### config.mk
export PLATFORM = ihp-sg13g2
export DESIGN_NAME = wear_count_table_flat
export DESIGN_NICKNAME = d
export VERILOG_FILES = /design/src/rtl/wear_count_table_if.sv /design/src/rtl/wear_count_table.sv /design/src/flat_wrapper.sv
export SDC_FILE = /design/constraint.sdc
export NUM_CORES = 2
export LEC_CHECK = 0
export BUFFER_PORTS_ARGS = -buffer_cell sg13g2_buf_2
export CORE_ASPECT_RATIO = 1.2
export CORE_MARGIN = 24
export CORE_UTILIZATION = 53
export DETAILED_ROUTE_END_ITERATION = 8
export PLACE_DENSITY = 0.7
export SYNTH_ARGS = -nofsm -noshare
export SYNTH_HDL_FRONTEND = slang
export SYNTH_SLANG_ARGS = --single-unit
export TNS_END_PERCENT = 50
### constraint.sdc
create_clock -name clk -period 70.4 [get_ports clk]
set_input_delay 14.08 -clock clk [delete_from_list [all_inputs] [get_ports clk]]
set_output_delay 14.08 -clock clk [all_outputs]
set_load 0.02 [all_outputs]
### src/rtl/wear_count_table_if.sv
// Bus bundle for wear_count_table: erase, read and scan signals.
// Optional WEAR_IRQ_EN adds wear_thresh/irq_clr/wear_irq.
interface wear_count_table_if #(
    parameter int BLOCKS = 64,
    parameter int CNT_W  = 16
);
    localparam int IDX_W = $clog2(BLOCKS);

    logic             erase_en;
    logic [IDX_W-1:0] erase_block;
    logic [IDX_W-1:0] rd_block;
    logic [CNT_W-1:0] rd_count;
    logic             scan_start;
    logic             scan_busy;
    logic             scan_done;
    logic             scan_stale;
    logic [IDX_W-1:0] min_block;
    logic [CNT_W-1:0] min_count;
    logic [IDX_W-1:0] max_block;
    logic [CNT_W-1:0] max_count;
    logic             sat_any;
`ifdef WEAR_IRQ_EN
    logic [CNT_W-1:0] wear_thresh;
    logic             irq_clr;
    logic             wear_irq;

    modport master (
        output erase_en, erase_block, rd_block, scan_start, wear_thresh, irq_clr,
        input  rd_count, scan_busy, scan_done, scan_stale, min_block, min_count,
               max_block, max_count, sat_any, wear_irq
    );
    modport slave (
        input  erase_en, erase_block, rd_block, scan_start, wear_thresh, irq_clr,
        output rd_count, scan_busy, scan_done, scan_stale, min_block, min_count,
               max_block, max_count, sat_any, wear_irq
    );
`else
    modport master (
        output erase_en, erase_block, rd_block, scan_start,
        input  rd_count, scan_busy, scan_done, scan_stale, min_block, min_count,
               max_block, max_count, sat_any
    );
    modport slave (
        input  erase_en, erase_block, rd_block, scan_start,
        output rd_count, scan_busy, scan_done, scan_stale, min_block, min_count,
               max_block, max_count, sat_any
    );
`endif
endinterface

### src/rtl/wear_count_table.sv
// Per-block saturating erase counters with registered read port, sticky saturation
// flag and sequential min/max scan. Optional WEAR_IRQ_EN adds a wear threshold interrupt.
module wear_count_table #(
    parameter int BLOCKS = 64,
    parameter int CNT_W  = 16
) (
    input  logic              clk,
    input  logic              reset,
    wear_count_table_if.slave bus
);
    localparam int               IDX_W    = $clog2(BLOCKS);
    localparam logic [IDX_W:0]   BLK_LIM  = (IDX_W+1)'(BLOCKS);
    localparam logic [IDX_W-1:0] LAST_IDX = IDX_W'(BLOCKS - 1);
    localparam logic [CNT_W-1:0] CNT_MAX  = '1;
    localparam logic [CNT_W-1:0] CNT_PRE  = CNT_MAX - 1'b1;

    typedef enum logic [1:0] {IDLE, SCAN, DONE} state_t;

    state_t           r_state, w_state_next;
    logic [CNT_W-1:0] r_cnt [BLOCKS];
    logic [CNT_W-1:0] r_rd;
    logic             r_sat;
    logic [IDX_W-1:0] r_idx;
    logic [CNT_W-1:0] r_min, r_max, r_min_out, r_max_out;
    logic [IDX_W-1:0] r_min_blk, r_max_blk, r_min_blk_out, r_max_blk_out;
    logic             r_stale, r_stale_out;

    logic             w_erase_ok, w_rd_ok, w_inc, w_busy, w_done;
    logic             w_seed, w_min_take, w_max_take, w_stale_next;
    logic [CNT_W-1:0] w_cur, w_scan_val, w_min_next, w_max_next;
    logic [IDX_W-1:0] w_min_blk_next, w_max_blk_next;
    logic [BLOCKS-1:0] w_hit;

    assign w_erase_ok = bus.erase_en && ({1'b0, bus.erase_block} < BLK_LIM);
    assign w_rd_ok    = {1'b0, bus.rd_block} < BLK_LIM;
    assign w_cur      = r_cnt[bus.erase_block];
    assign w_inc      = w_erase_ok && (w_cur != CNT_MAX);

    genvar gi;
    generate
        for (gi = 0; gi < BLOCKS; gi++) begin : g_hit
            assign w_hit[gi] = w_inc && (bus.erase_block == IDX_W'(gi));
        end
    endgenerate

    always_ff @(posedge clk or posedge reset) begin
        if (reset) begin
            for (int i = 0; i < BLOCKS; i++) r_cnt[i] <= '0;
            r_rd  <= '0;
            r_sat <= 1'b0;
        end else begin
            for (int i = 0; i < BLOCKS; i++)
                if (w_hit[i]) r_cnt[i] <= r_cnt[i] + 1'b1;
            // Read samples the stored value, so a same-cycle erase is not visible yet
            r_rd <= w_rd_ok ? r_cnt[bus.rd_block] : '0;
            if (w_inc && (w_cur == CNT_PRE)) r_sat <= 1'b1;
        end
    end

    always_ff @(posedge clk or posedge reset) begin
        if (reset) r_state <= IDLE;
        else       r_state <= w_state_next;
    end

    always_comb begin
        w_state_next = r_state;
        w_busy       = 1'b0;
        w_done       = 1'b0;
        case (r_state)
            IDLE: if (bus.scan_start) w_state_next = SCAN;
            SCAN: begin
                w_busy = 1'b1;
                if (r_idx == LAST_IDX) w_state_next = DONE;
            end
            DONE: begin
                w_done       = 1'b1;
                w_state_next = IDLE;
            end
            default: w_state_next = IDLE;
        endcase
    end

    // Strict compares keep the lowest index on ties
    assign w_scan_val     = r_cnt[r_idx];
    assign w_seed         = (r_idx == '0);
    assign w_min_take     = w_seed || (w_scan_val < r_min);
    assign w_max_take     = w_seed || (w_scan_val > r_max);
    assign w_min_next     = w_min_take ? w_scan_val : r_min;
    assign w_max_next     = w_max_take ? w_scan_val : r_max;
    assign w_min_blk_next = w_min_take ? r_idx : r_min_blk;
    assign w_max_blk_next = w_max_take ? r_idx : r_max_blk;
    assign w_stale_next   = r_stale | w_erase_ok;

    always_ff @(posedge clk or posedge reset) begin
        if (reset) begin
            r_idx         <= '0;
            r_min         <= '0;
            r_max         <= '0;
            r_min_blk     <= '0;
            r_max_blk     <= '0;
            r_stale       <= 1'b0;
            r_min_out     <= '0;
            r_max_out     <= '0;
            r_min_blk_out <= '0;
            r_max_blk_out <= '0;
            r_stale_out   <= 1'b0;
        end else begin
            case (r_state)
                IDLE: if (bus.scan_start) begin
                    r_idx   <= '0;
                    r_stale <= 1'b0;
                end
                SCAN: begin
                    r_idx     <= r_idx + 1'b1;
                    r_min     <= w_min_next;
                    r_max     <= w_max_next;
                    r_min_blk <= w_min_blk_next;
                    r_max_blk <= w_max_blk_next;
                    r_stale   <= w_stale_next;
                    // Publish on entry to DONE so results are valid alongside scan_done
                    if (r_idx == LAST_IDX) begin
                        r_min_out     <= w_min_next;
                        r_max_out     <= w_max_next;
                        r_min_blk_out <= w_min_blk_next;
                        r_max_blk_out <= w_max_blk_next;
                        r_stale_out   <= w_stale_next;
                    end
                end
                default: ;
            endcase
        end
    end

    assign bus.rd_count   = r_rd;
    assign bus.sat_any    = r_sat;
    assign bus.scan_busy  = w_busy;
    assign bus.scan_done  = w_done;
    assign bus.scan_stale = r_stale_out;
    assign bus.min_block  = r_min_blk_out;
    assign bus.min_count  = r_min_out;
    assign bus.max_block  = r_max_blk_out;
    assign bus.max_count  = r_max_out;

`ifdef WEAR_IRQ_EN
    logic             r_irq;
    logic [CNT_W-1:0] w_post;

    assign w_post = w_inc ? w_cur + 1'b1 : w_cur;

    always_ff @(posedge clk or posedge reset) begin
        if (reset)                                          r_irq <= 1'b0;
        else if (w_erase_ok && (w_post >= bus.wear_thresh)) r_irq <= 1'b1;
        else if (bus.irq_clr)                               r_irq <= 1'b0;
    end

    assign bus.wear_irq = r_irq;
`endif
endmodule
### src/flat_wrapper.sv
// flat-port wrapper written by rule: the top's interface ports become plain ports
module wear_count_table_flat 
#(
    parameter int BLOCKS = 64,
    parameter int CNT_W  = 16
)
  (clk, reset, bus_erase_en, bus_erase_block, bus_rd_block, bus_scan_start, bus_rd_count, bus_scan_busy, bus_scan_done, bus_scan_stale, bus_min_block, bus_min_count, bus_max_block, bus_max_count, bus_sat_any);
  wear_count_table_if #(.BLOCKS(BLOCKS), .CNT_W(CNT_W)) bus_i ();
  input  logic clk;
  input  logic reset;
  input wire logic [$bits(bus_i.erase_en)-1:0] bus_erase_en;
  input wire logic [$bits(bus_i.erase_block)-1:0] bus_erase_block;
  input wire logic [$bits(bus_i.rd_block)-1:0] bus_rd_block;
  input wire logic [$bits(bus_i.scan_start)-1:0] bus_scan_start;
  output wire logic [$bits(bus_i.rd_count)-1:0] bus_rd_count;
  output wire logic [$bits(bus_i.scan_busy)-1:0] bus_scan_busy;
  output wire logic [$bits(bus_i.scan_done)-1:0] bus_scan_done;
  output wire logic [$bits(bus_i.scan_stale)-1:0] bus_scan_stale;
  output wire logic [$bits(bus_i.min_block)-1:0] bus_min_block;
  output wire logic [$bits(bus_i.min_count)-1:0] bus_min_count;
  output wire logic [$bits(bus_i.max_block)-1:0] bus_max_block;
  output wire logic [$bits(bus_i.max_count)-1:0] bus_max_count;
  output wire logic [$bits(bus_i.sat_any)-1:0] bus_sat_any;
  assign bus_i.erase_en = bus_erase_en;
  assign bus_i.erase_block = bus_erase_block;
  assign bus_i.rd_block = bus_rd_block;
  assign bus_i.scan_start = bus_scan_start;
  assign bus_rd_count = bus_i.rd_count;
  assign bus_scan_busy = bus_i.scan_busy;
  assign bus_scan_done = bus_i.scan_done;
  assign bus_scan_stale = bus_i.scan_stale;
  assign bus_min_block = bus_i.min_block;
  assign bus_min_count = bus_i.min_count;
  assign bus_max_block = bus_i.max_block;
  assign bus_max_count = bus_i.max_count;
  assign bus_sat_any = bus_i.sat_any;
  wear_count_table #(.BLOCKS(BLOCKS), .CNT_W(CNT_W)) u_core (.clk(clk), .reset(reset), .bus(bus_i));
endmodule
Word-level counts from Yosys, hierarchy flattened. Cells that the tools add are included. Widths: inputs -> output; s select.

Bits in registers: 1139. Input bits: 16. Bits in read-only memories: 0. Word-level logic and storage cells: 319. RAM bits: 0. Latch bits: 0. Memories kept: 0.

Divide/modulo/power cells: 0. Equal/unequal tests: 70. Bitwise operators: 4. Reduce and logical (&&, ||, !) cells: 75. Shift-type cells: 0. Add/subtract/negate cells: 65. Multipliers: 0. $lt $le $gt $ge: 5. Mux-type cells: 22.

Operators with widths (number): $add 16x1->16 const B (64); $bmux 16 s6 (3); $eq 6x6->1 const B (33); $mux 16 (8); $eq 6x5->1 const B (16); $logic_and 1x1->1 (66); $eq 6x4->1 const B (8); $eq 6x3->1 const B (4); $ge 7x7->1 const B (3); $not 6->7 (3); $mux 6 (3); $eq 16x16->1 const B (1); $gt 16x16->1 (1); $lt 16x16->1 (1); $ne 16x16->1 const B (1); $eq 6x2->1 const B (2); $logic_not 6->1 (2); $pmux 6 s2 (1); $add 6x1->6 const B (1); $eq 6x1->1 const B (1); $reduce_and 2->1 (3); $mux 2 (2); $pmux 2 s2 (1); $mux 1 (3); 9 further kinds (10).

Longest topological paths before layout.
Depth in word-level cells: 7. Depth in mapped cells: 20. Gate-level depth less buffers: 12.

Worst setup path after synthesis. OpenSTA, ideal clock, no wires.

Path kind: input-to-reg. From: input bus_erase_block[1]. To: register u_core.r_cnt[125] (netlist bit). Setup time: 123 ps. Stages on the path: 18. Data arrival time: 15947 ps. Path slack: 54330 ps. Cell sequence: buf_8 inv_1 buf_8 buf_8 nor3_1 a221oi_1 or3_1 o21ai_1 mux4_1 nor2b_1 o21ai_1 buf_8 buf_16 and4_1 and4_1 buf_2 nand4_1 xnor2_1.

Longest elaborated chain between the ends: 7.

RTL lines: start, declared (line flat_wrapper.sv:12) `input wire logic [$bits(bus_i.erase_block)-1:0] bus_erase_block;`; $not 6->7 (not written as such) (line wear_count_table.sv:36) `assign w_cur = r_cnt[bus.erase_block];`; $bmux 16 s6 (line wear_count_table.sv:36); $mux 16 (not written as such) (2 in series) (line wear_count_table.sv:36); $ne 16x16->1 (line wear_count_table.sv:37) `assign w_inc = w_erase_ok && (w_cur != CNT_MAX);`; $logic_and 1x1->1 (line wear_count_table.sv:37); $logic_and 1x1->1 * (line wear_count_table.sv:42) `assign w_hit[gi] = w_inc && (bus.erase_block == IDX_W'(gi));`; end signal, assigned by index (line wear_count_table.sv:53) `if (w_hit[i]) r_cnt[i] <= r_cnt[i] + 1'b1;`; end, declared (line wear_count_table.sv:20) `logic [CNT_W-1:0] r_cnt [BLOCKS];`.

Mark *: on every way between the ends. The rest lies on a longest branch, timed or not. The select of a mux whose other input is x is not followed. A chain may end at the register's enable or synchronous reset.

Worst setup path after layout.
From: input bus_erase_block[1]. To: register u_core.r_cnt[414] (netlist bit).

The elaborated chain is that of the path after synthesis.

==> PnR_summary.wiki <==
{| class="wikitable"
! Metric !! Value
|-
| Cell Area, Synth || around 140,000 sq um
|-
| Worst slack at placement || 51,520 ps
|-
| Top library cells by usage in the layout, fill and taps aside || dfrbpq_1, xnor2_1, buf_1, mux4_1, nand2_1
|-
| Synthesized Nets || 7,451
|-
| Count of nets after finishing || 6,740
|-
| Worst-margin pin slew || roughly 1100 ps
|-
| Routability Congestion || 0.6592
|-
| Number of cells produced by synthesis || 7,435
|-
| Vias per cell || between 8 and 9
|-
| Slew Limit Fails || 0
|-
| Setup repair after global routing missed its margin || no
|-
| Remaining number of nets flagged by the antenna check after routing || 0
|-
| Switching power || approximately 0.00057 W
|-
| Post-route worst setup slack || around 52,000 ps
|-
| Die footprint || between 300,000 and 400,000 sq um
|-
| Number of detailed-route iterations in the first pass || 5
|-
| Failing checks || max-fanout violations
|-
| Flops & latches, synth || around 1.1k
|-
| Boundary Pins || 80
|-
| Relative area change from synthesis to final layout || -0.1557%
|-
| Initial antenna violation count || 1
|-
| Arrival time reported for the critical path endpoint || 19,050 ps
|-
| Result of the run || complete, but fails checks
|-
| Part of the total power dissipated in combinational logic || 0.274
|-
| Cells along the critical path || buf_2 -> buf_1 -> buf_1 -> buf_1 -> buf_1 -> buf_1 -> buf_1 -> buf_1 -> nand2b_1 -> nor4_1 -> nor3_1 -> nor3_1 -> a21o_1 -> mux4_1 -> nor2b_1 -> nor2_1 -> a21oi_1 -> buf_1 -> buf_1 -> nor4_1 -> and4_1 -> xor2_1
|-
| Clock share of power || 0.290
|-
| Average routed wire per standard cell || 55.93 um
|-
| First-pass GRT wire length || about 520 mm
|-
| Sum of overflow across all layers after global routing || 0
|-
| Yosys warning total || 1
|-
| Leak Pwr || 8440 nW
|-
| R2R setup slack || roughly 65,000 ps
|-
| Power density normalized to cell area || between 15 and 20 nW/um^2
|-
| TritonCTS clock tree || built
|-
| Skew final || between 15 and 20 ps
|-
| Remaining max-slew budget at the tightest pin || 0.5427
|-
| Worst min-delay path class || reg -> reg
|-
| Net switching fraction of the power || 0.2570
|-
| Setup TNS Final || 0 ps
|-
| Slowest Stage Delay on Critical Path || 630 ps
|-
| Largest buffer count on any clock path || 4
|-
| Maximum fanout along the worst path || 8
|-
| Die H || between 600 and 700 um
|-
| Number of design-rule violations left by the first detailed-router iteration || a little under 7k
|-
| Cell repeated most along the worst path || buf_1
|-
| Peak clock frequency supported by timing || about 53 MHz
|-
| Clock transition at the registers of the reported paths || around 20 ps
|-
| Number of buffers created by CTS || roughly 190
|-
| Type of the worst setup path || in -> reg
|-
| Final Hold Slack || 289.7 ps
|-
| Vias in the first global route || roughly 55k
|-
| Uppermost metal layer occupied by signal nets || Metal5
|-
| Share of final-layout standard cells stronger than drive strength 1 || 0.05610
|-
| Final critical delay including setup and external delays || approximately 19,000 ps
|-
| Total power || between 0.002 and 0.0025 W
|-
| Initial standard-cell utilization of the core || 0.5329
|-
| Worst ir drop on vdd || about 0.33 mV
|-
| Number of different library cells in the post-synthesis netlist || 39
|-
| Share of the core filled with cells in the final layout || 0.5320
|-
| Hold violation total from the final report || 0
|-
| Metal3 wire length || between 150 and 200 mm
|-
| Wire length on Metal4 || ~56 mm
|-
| Cell internal power dissipation || 0.001652 W
|-
| Global-route total usage across every layer || 0.1508
|-
| Number of buffers inserted for hold repair after clock tree synthesis || 0
|-
| Count of buffering cells on the critical path with inverters included || 10
|-
| Number of standard-cell rows in the floorplan || ~150
|-
| Wirelength, routed || approximately 380 mm
|-
| Critical Path Sink Type || register
|-
| Max-fanout violation count || 1
|-
| Share of power burned in registers || 0.436
|-
| Worst Setup Start Kind || input pin
|-
| Max-capacitance violation count || 0
|-
| Leading cell type in the layout, fill and taps excluded || dfrbpq_1
|-
| Number of remaining DRC errors || 0
|-
| Width of the die || between 500 and 600 um
|-
| Sink count of the clock tree || about 1.1k
|-
| DRT Metal2 WL || 156.0 mm
|-
| Fill cell instance count of the final layout || ~13k
|-
| Root buf cell || buf_16
|-
| Final setup viols || 0
|-
| Pin count of the biggest net entering global routing || 17
|-
| Top cell family by delay on the critical path || buffers and inverters
|-
| Half-perimeter wire length of the detailed placement result || approximately 310 mm
|-
| Count of buffers from port buffering || 79
|-
| Post-synthesis sequential area ratio || 0.4052
|-
| Critical Path Slowest Stage Cell || nor4_1
|-
| Number of vias after detailed routing || 58.97k
|-
| Clock latency at the later pin of the worst-skew pair || between 400 and 500 ps
|-
| Level count of the clock H-tree || 5
|-
| CTS resizes || 0
|-
| Total setup buffers inserted after CTS || 0
|-
| Post-route fraction of the period consumed by the critical path || 0.2663
|-
| Syn avg cell area || around 19 sq um
|-
| Number of tapcells || 0
|-
| Required time at the worst-slack endpoint || ~71,000 ps
|-
| Area of the core || around 260,000 sq um
|}
worst paths after layout:
| check | start | endpoint | depth (start not counted) |
|---|---|---|---|
| worst max-delay path | bus_erase_block[1] | u_core.r_cnt[414]$_DFFE_PP0P_ | 22 |
| worst min-delay path | u_core.r_min_blk[1]$_DFFE_PP0P_ | u_core.r_min_blk[1]$_DFFE_PP0P_ | 2 |
| worst max register to register | u_core.r_idx[1]$_DFFE_PP0P_ | u_core.r_max[8]$_DFFE_PP0P_ | 22 |
| worst min register to register | u_core.r_min_blk[1]$_DFFE_PP0P_ | u_core.r_min_blk[1]$_DFFE_PP0P_ | 2 |
| max in group asynchronous | reset | u_core.r_cnt[541]$_DFFE_PP0P_ | 11 |
| min in group asynchronous | reset | u_core.r_cnt[808]$_DFFE_PP0P_ | 2 |
synth_stat cells:
library cell	number	area [sq um]
xor2_1	275	3992
nor4_1	80	870.9
nor2b_1	33	299.4
nand3b_1	10	127.0
nor2_1	278	2018
nand3_1	381	3456
a22oi_1	56	607.5
buf_16	21	952.6
mux4_1	583	22210
buf_8	104	2453
a21oi_1	99	898.1
and3_1	64	812.9
a21o_1	58	736.6
nand2_1	550	3992
a221oi_1	58	841.9
nor2_2	15	163.3
or2_1	33	299.4
nand2b_2	1	14.52
o21ai_1	169	1533
inv_1	197	1072
and2_1	158	1433
buf_1	1269	9210
mux2_1	170	3084
nor2b_2	4	50.80
inv_2	3	21.77
a21oi_2	4	58.06
nor3_1	161	1461
xnor2_1	695	10090
dfrbpq_1	1139	55800
and4_1	109	1582
nand4_1	281	3059
nor4_2	29	631.4
buf_2	130	1179
nor3_2	32	522.5
buf_4	69	1002
nand2_2	3	32.66
or3_1	15	190.5
or4_1	11	159.7
nand2b_1	88	798.3
worst reg2reg max path, stage delays in order, from the launching register on:
cell and delay, ps:
dfrbpq_1 200, buf_1 250, buf_1 210, buf_1 280, buf_1 240, buf_1 310, buf_1 270, buf_1 250
buf_1 340, mux2_1 210, nor2_1 60, nor4_1 500, nor4_2 170, a22oi_1 360, buf_1 270, xnor2_1 140
nand4_1 150, nor4_1 190, nor2b_1 160, a221oi_1 120, a21oi_1 410, buf_1 330, mux2_1 220
per-layer routing:
layer / vias up / track usage
Metal4: 359 / 0.04128
Metal5: - / 0.007824
Metal2: 28510 / 0.3403
Metal3: 4746 / 0.2272
Metal1: 25350 / -
flip-flops by register name (all words and copies together), names as in the netlist:
signal                 cells
u_core.bus.min_count      16
u_core.r_max              16
u_core.bus.scan_stale      1
u_core.bus.max_count      16
u_core.bus.rd_count       16
u_core.r_min              16
u_core.bus.sat_any         1
u_core.bus.min_block       6
u_core.r_stale             1
u_core.r_state             2
u_core.r_idx               6
u_core.r_cnt            1024
u_core.bus.max_block       6
u_core.r_min_blk           6
u_core.r_max_blk           6
logic make-up after synthesis:
| kind of cell | Yosys count | synth area share |
|---|---|---|
| xor gates and xnor gates | 970 | 0.1022 |
| AOI/OAI and AO/OA | 444 | 0.03395 |
| and+or+nand+nor | 2336 | 0.1596 |
| buffers and inverters | 1793 | 0.1154 |
| muxes | 753 | 0.1837 |
| DFF | 1139 | 0.4052 |
final cells by class:
cell class / count / area, sq um / area share
Timing Repair Buffer: 688 / 5137 / 0.03736
Clock buffer: 208 / 9435 / 0.06862
Sequential cell: 1139 / 55800 / 0.4058
Multi-Input combinational cell: 4503 / 66030 / 0.4802
Antenna cell: 2 / 10.89 / 0.00007917
Inverter: 200 / 1094 / 0.007957
power groups by stage:
stage          Clock [W]  Sequential, W  Combinational, W
6_report        0.000648       0.000974          0.000613
2_1_floorplan          0        0.00101          0.000539
3_3_place_gp           0       0.000977          0.000588
3_5_place_dp           0       0.000978          0.000594
5_1_grt         0.000662       0.000976          0.000636
4_1_cts         0.000638       0.000971          0.000597
through the flow:
| step | instances | instance area (sq um) |
|---|---|---|
| floorplan | 7435 | 137700 |
| CTS | 6738 | 137500 |
| global route | 6738 | 137500 |
| finish | 6740 | 137500 |
| global placement | 6530 | 128100 |
| detailed placement | 6530 | 128100 |
No activity file was read; power rests on OpenSTA's default activity.
